[src/rtl/cmp_pkg.sv]
// Shared types and result encodings for the bit-serial magnitude comparator.
package cmp_pkg;

  typedef enum logic [1:0] {
    IDLE    = 2'd0,
    COMPARE = 2'd1,
    HOLD    = 2'd2
  } state_t;

  // Result encodings in {e, g, l} order.
  localparam logic [2:0] RES_NONE = 3'b000;
  localparam logic [2:0] RES_EQ   = 3'b100;
  localparam logic [2:0] RES_GT   = 3'b010;
  localparam logic [2:0] RES_LT   = 3'b001;

endpackage

[src/rtl/serial_mag_comparator.sv]
// Bit-serial MSB-first magnitude comparator: the first differing bit decides the result,
// which is held with valid/ready until the consumer takes it.
module serial_mag_comparator
  import cmp_pkg::*;
#(
  parameter int MAX_BITS = 32,
  parameter int CNT_W    = $clog2(MAX_BITS + 1)
) (
  input  logic             clk,
  input  logic             rst_n,
  input  logic             in_valid,
  output logic             in_ready,
  input  logic             a_bit,
  input  logic             b_bit,
  input  logic             in_last,
  output logic             res_valid,
  input  logic             res_ready,
  output logic             e,
  output logic             g,
  output logic             l,
  output logic [CNT_W-1:0] bit_count,
  output logic             overflow
);

  localparam logic [CNT_W-1:0] CNT_MAX = CNT_W'(MAX_BITS);
  localparam logic [CNT_W-1:0] CNT_ONE = CNT_W'(1);

  state_t           state_q, state_d;
  logic             decided_q, decided_d;
  logic             dir_q, dir_d;
  logic             ovf_q, ovf_d;
  logic [CNT_W-1:0] cnt_q, cnt_d;
  logic             res_valid_q, res_valid_d;
  logic [2:0]       res_q, res_d;
  logic [CNT_W-1:0] bc_q, bc_d;
  logic             ovo_q, ovo_d;

  // Word state as it stands once the current beat is folded in.
  logic             dec_b, dir_b, ovf_b;
  logic [CNT_W-1:0] cnt_b;
  logic             accept;

  assign in_ready = (state_q != HOLD);
  assign accept   = in_valid && in_ready;

  always_comb begin
    state_d     = state_q;
    decided_d   = decided_q;
    dir_d       = dir_q;
    ovf_d       = ovf_q;
    cnt_d       = cnt_q;
    res_valid_d = res_valid_q;
    res_d       = res_q;
    bc_d        = bc_q;
    ovo_d       = ovo_q;

    // A beat taken in IDLE opens a fresh word; otherwise it extends the current one.
    if (state_q == IDLE) begin
      dec_b = 1'b0;
      dir_b = 1'b0;
      ovf_b = 1'b0;
      cnt_b = CNT_ONE;
    end else begin
      dec_b = decided_q;
      dir_b = dir_q;
      ovf_b = ovf_q || (cnt_q == CNT_MAX);
      cnt_b = (cnt_q == CNT_MAX) ? CNT_MAX : cnt_q + CNT_ONE;
    end
    if (!dec_b && (a_bit != b_bit)) begin
      dec_b = 1'b1;
      dir_b = a_bit;
    end

    if (accept) begin
      decided_d = dec_b;
      dir_d     = dir_b;
      ovf_d     = ovf_b;
      cnt_d     = cnt_b;
      if (in_last) begin
        state_d     = HOLD;
        res_valid_d = 1'b1;
        res_d       = !dec_b ? RES_EQ : (dir_b ? RES_GT : RES_LT);
        bc_d        = cnt_b;
        ovo_d       = ovf_b;
      end else begin
        state_d = COMPARE;
      end
    end else if (state_q == HOLD && res_ready) begin
      state_d     = IDLE;
      res_valid_d = 1'b0;
      res_d       = RES_NONE;
    end
  end

  always_ff @(posedge clk or negedge rst_n) begin
    if (!rst_n) begin
      state_q     <= IDLE;
      decided_q   <= 1'b0;
      dir_q       <= 1'b0;
      ovf_q       <= 1'b0;
      cnt_q       <= '0;
      res_valid_q <= 1'b0;
      res_q       <= RES_NONE;
      bc_q        <= '0;
      ovo_q       <= 1'b0;
    end else begin
      state_q     <= state_d;
      decided_q   <= decided_d;
      dir_q       <= dir_d;
      ovf_q       <= ovf_d;
      cnt_q       <= cnt_d;
      res_valid_q <= res_valid_d;
      res_q       <= res_d;
      bc_q        <= bc_d;
      ovo_q       <= ovo_d;
    end
  end

  assign res_valid   = res_valid_q;
  assign {e, g, l}   = res_q;
  assign bit_count   = bc_q;
  assign overflow    = ovo_q;

endmodule
[config.mk]
export PLATFORM = asap7
export DESIGN_NAME = serial_mag_comparator
export DESIGN_NICKNAME = d
export VERILOG_FILES = /design/src/rtl/cmp_pkg.sv /design/src/rtl/serial_mag_comparator.sv
export SDC_FILE = /design/constraint.sdc
export NUM_CORES = 1
export LEC_CHECK = 0
export ABC_AREA = 1
export BUFFER_PORTS_ARGS = -buffer_cell BUFx2_ASAP7_75t_R
export CAP_MARGIN = 20
export CORE_ASPECT_RATIO = 0.75
export CORE_MARGIN = 1.5
export CORE_UTILIZATION = 57
export CORNER = TC
export CTS_BUF_LIST = BUFx16f_ASAP7_75t_R
export DETAILED_ROUTE_END_ITERATION = 10
export PLACE_DENSITY = 0.8
export SETUP_SLACK_MARGIN = 20.0
export SKIP_CTS_REPAIR_TIMING = 1
export SYNTH_ARGS = -nofsm -noshare
export SYNTH_HDL_FRONTEND = slang
export SYNTH_SLANG_ARGS = --single-unit
export TNS_END_PERCENT = 1
[constraint.sdc]
# times in ps, capacitances in fF
create_clock -name clk -period 305 [get_ports clk]
set_input_delay 30.5 -clock clk [delete_from_list [all_inputs] [get_ports clk]]
set_output_delay 30.5 -clock clk [all_outputs]
set_load 5 [all_outputs]
==> run_results.csv <==
group,metric,value,unit
worst_setup_path,path_buf_inv,3,
layout,postLayoutCellArea,22.3,sq um
worst_setup_path,critPathLaunchType,"register",
worst_setup_path,cp_common_cell,"NAND2x2",
sta,whs,6.81,ps
sta,clock.fmax,3710,MHz
drt,wl_per_cell,1.41,um
flow_run,cap_violations,0,
placement,dpl_worst_slack,31.7,ps
layout,n_antenna_cell,0,
synth,synth_cell_types,20,
worst_setup_path,rrSetupSlack,36,ps
global_route,grt_pass1_vias,1144,
layout,final_cell_mix,"INVx1, DFFASRHQNx1, TIEHIx1",
floorplan,core-area,29.7,sq um
clock_network,cts.htree.levels,1,
min_path,hp-class,"in -> async",
synth,synthCells,128,
clock_network,clock_latency,36,ps
clock_network,cts_buffers,3,
clock_network,root_buffer,"BUFx16f",
floorplan,initial_core_util,0.615,
drt,drt-initial-drc-count,17,
floorplan,dieArea,75.4,sq um
power,ir_drop,6220,uV
run_status,status,"completed",
worst_setup_path,cp-end-kind,"register",
clock_network,cts_sinks,22,
layout,n_fill_cell,143,
drt,wl_m2,105,um
sta,worst_pin_slew,112,ps
global_route,grt_usage,0.0537,
synth,synth_area_per_cell,0.143,sq um
drt,postRouteAntennaNets,0,
sta,post-route-period-util,0.883,
drt,num_vias,1160,
worst_setup_path,cp_cell_sequence,"INVx2, NAND2x2, NAND2x2, INVx4, NAND2x2, INVx2, AOI21x1",
worst_setup_path,crit_fanout,17,
worst_setup_path,crit_slowest_cell,"DFFASRHQNx1",
sta,layout_setup_ws,35.7,ps
floorplan,rows,17,
global_route,grt_pass1_wl,506,um
clock_network,cts_buffer_depth,2,
sta,drv_slew,0,
worst_setup_path,path_class,"reg -> reg",
layout,drive_gt1_frac,0.288,
worst_setup_path,worstPathRequired,323,ps
sta,setup_violations,0,
synth,synth_seq_cells,22,
global_route,overflow,0,
sta,skew,1.49,ps
power,netSwitchingFraction,0.404,
power,power.static_leakage,14.3,nW
power,combPwrFrac,0.443,
power,intPower,0.000269,W
sta,rsz0062_at_grt,"no",
sta,hold_violations,0,
clock_network,cts.clk_slew.worst_paths,11,ps
sta,max_slew_margin,0.650,
clock_network,tritoncts,"done",
drt,dr_wl_m4,24,um
layout,area_growth,21.9,%
placement,place.gp.congestion,0.493,
layout,nets,178,
global_route,grt_max_degree,23,
worst_setup_path,slowest_delay,70,ps
floorplan,die_x,9.54,um
synth,yosysSeqAreaShare,0.456,
power,p_seq_frac,0.335,
sta,min_period,269,ps
power,power,0.000452,W
drt,vias_per_cell,5.69,
layout,multiInputGateArea,8.40,sq um
worst_setup_path,cp_top_family,"simple AND/OR/NAND/NOR gates",
drt,m3WireLength,150,um
drt,first_pass_iters,2,
synth,synth_area,18.3,sq um
sta,fin_setup_tns,0,ps
floorplan,die_y,7.90,um
worst_setup_path,cp.arrival,287,ps
drt,wl,288,um
layout,seqCellArea,8.34,sq um
power,p_switching,0.000182,W
placement,hpwl,235,um
power,powerDensity,20300,mW/mm^2
floorplan,io_pins,19,
drt,drc,0,
placement,place_area,21.3,sq um
power,clkPwrFrac,0.222,
synth,yosysWarnings,1,
placement,io_buffers,18,
==> through the flow <==
stage | util | std cells
after floorplan | - | 149
after global placement | 0.715 | 200
after detailed placement | 0.715 | 200
after CTS | 0.749 | 204
after global routing | 0.749 | 204
final | 0.749 | 204
==> power by group through the flow <==
stage / logic (W) / registers [W] / clock network [W]
after floorplan: 0.000169 / 0.000149 / 0
after global placement: 0.000199 / 0.000152 / 0
after detailed placement: 0.000201 / 0.000153 / 0
after CTS: 0.000202 / 0.000151 / 0.000101
after global routing: 0.000210 / 0.000153 / 0.000104
final: 0.000200 / 0.000151 / 0.000100
==> routing by layer <==
layer	track usage	vias to the layer above	part of all wire
M1	-	456	-
M2	0.106	628	0.36
M3	0.119	62	0.52
M4	0.0225	14	0.083
M5	0.0124	0	0.024
M6	0	0	0
M7	0	-	0
==> synth_stat cells <==
library cell	instances	area, sq um
AND2x4	1	0.146
BUFx12f	1	0.262
AND2x2	13	1.14
AO21x1	7	0.612
NAND3x1	4	0.642
OR3x1	2	0.175
NOR2x1	8	0.700
TIEHIx1	1	0.0437
NAND2x2	7	1.02
AOI21x1	14	1.63
OAI22x1	1	0.146
OA21x2	1	0.102
DFFASRHQNx1	22	8.34
BUFx2	1	0.0729
OAI21x1	9	1.05
XNOR2x2	1	0.160
INVx4	1	0.0875
NAND2x1	10	0.875
INVx1	22	0.962
INVx2	2	0.117
==> layout make-up <==
type / count / area share
Clock inverter: 1 / 0.00262
Tap cell: 34 / 0.0445
Sequential cell: 22 / 0.374
Inverter: 25 / 0.0524
Clock buffer: 3 / 0.0432
Tie cell: 22 / 0.0432
Multi-Input combinational cell: 78 / 0.377
Timing Repair Buffer: 19 / 0.0628
==> final timing paths <==
| path | startpoint | to | cells past startpoint |
|---|---|---|---|
| max in group asynchronous | rst_n | cnt_q[3] | 1 |
| min reg2reg | res_q[2] | res_q[2] | 1 |
| max reg2reg | state_q[1] | bit_count[5] | 7 |
| max | state_q[1] | bit_count[5] | 7 |
| min in group clk | in_last | res_q[2] | 4 |
| min | rst_n | res_q[2] | 1 |
==> registers in the layout (all words and copies together) (netlist names) <==
name       count
res_q          3
state_q        2
decided_q      1
bit_count      6
ovf_q          1
cnt_q          6
dir_q          1
res_valid      1
overflow       1
==> cell families (layout without fill, tap and decap cells) <==
kind of cell,after synthesis,after routing,share of synthesized area
AO/OA/AOI/OAI,32,32,0.194
buffers and inverters,27,48,0.0821
AND/OR/NAND/NOR,45,45,0.257
flip-flops,22,22,0.456
XOR/XNOR,1,1,0.00877
other,1,22,0.00239
==> worst register-to-register path, stage delays in order (launching register included) <==
cell and delay [ps]:
DFFASRHQNx1 70, INVx2 20, NAND2x2 14, NAND2x2 32, INVx4 16, NAND2x2 55
INVx2 30, AOI21x1 15
Power figures use the tool's default switching activity.
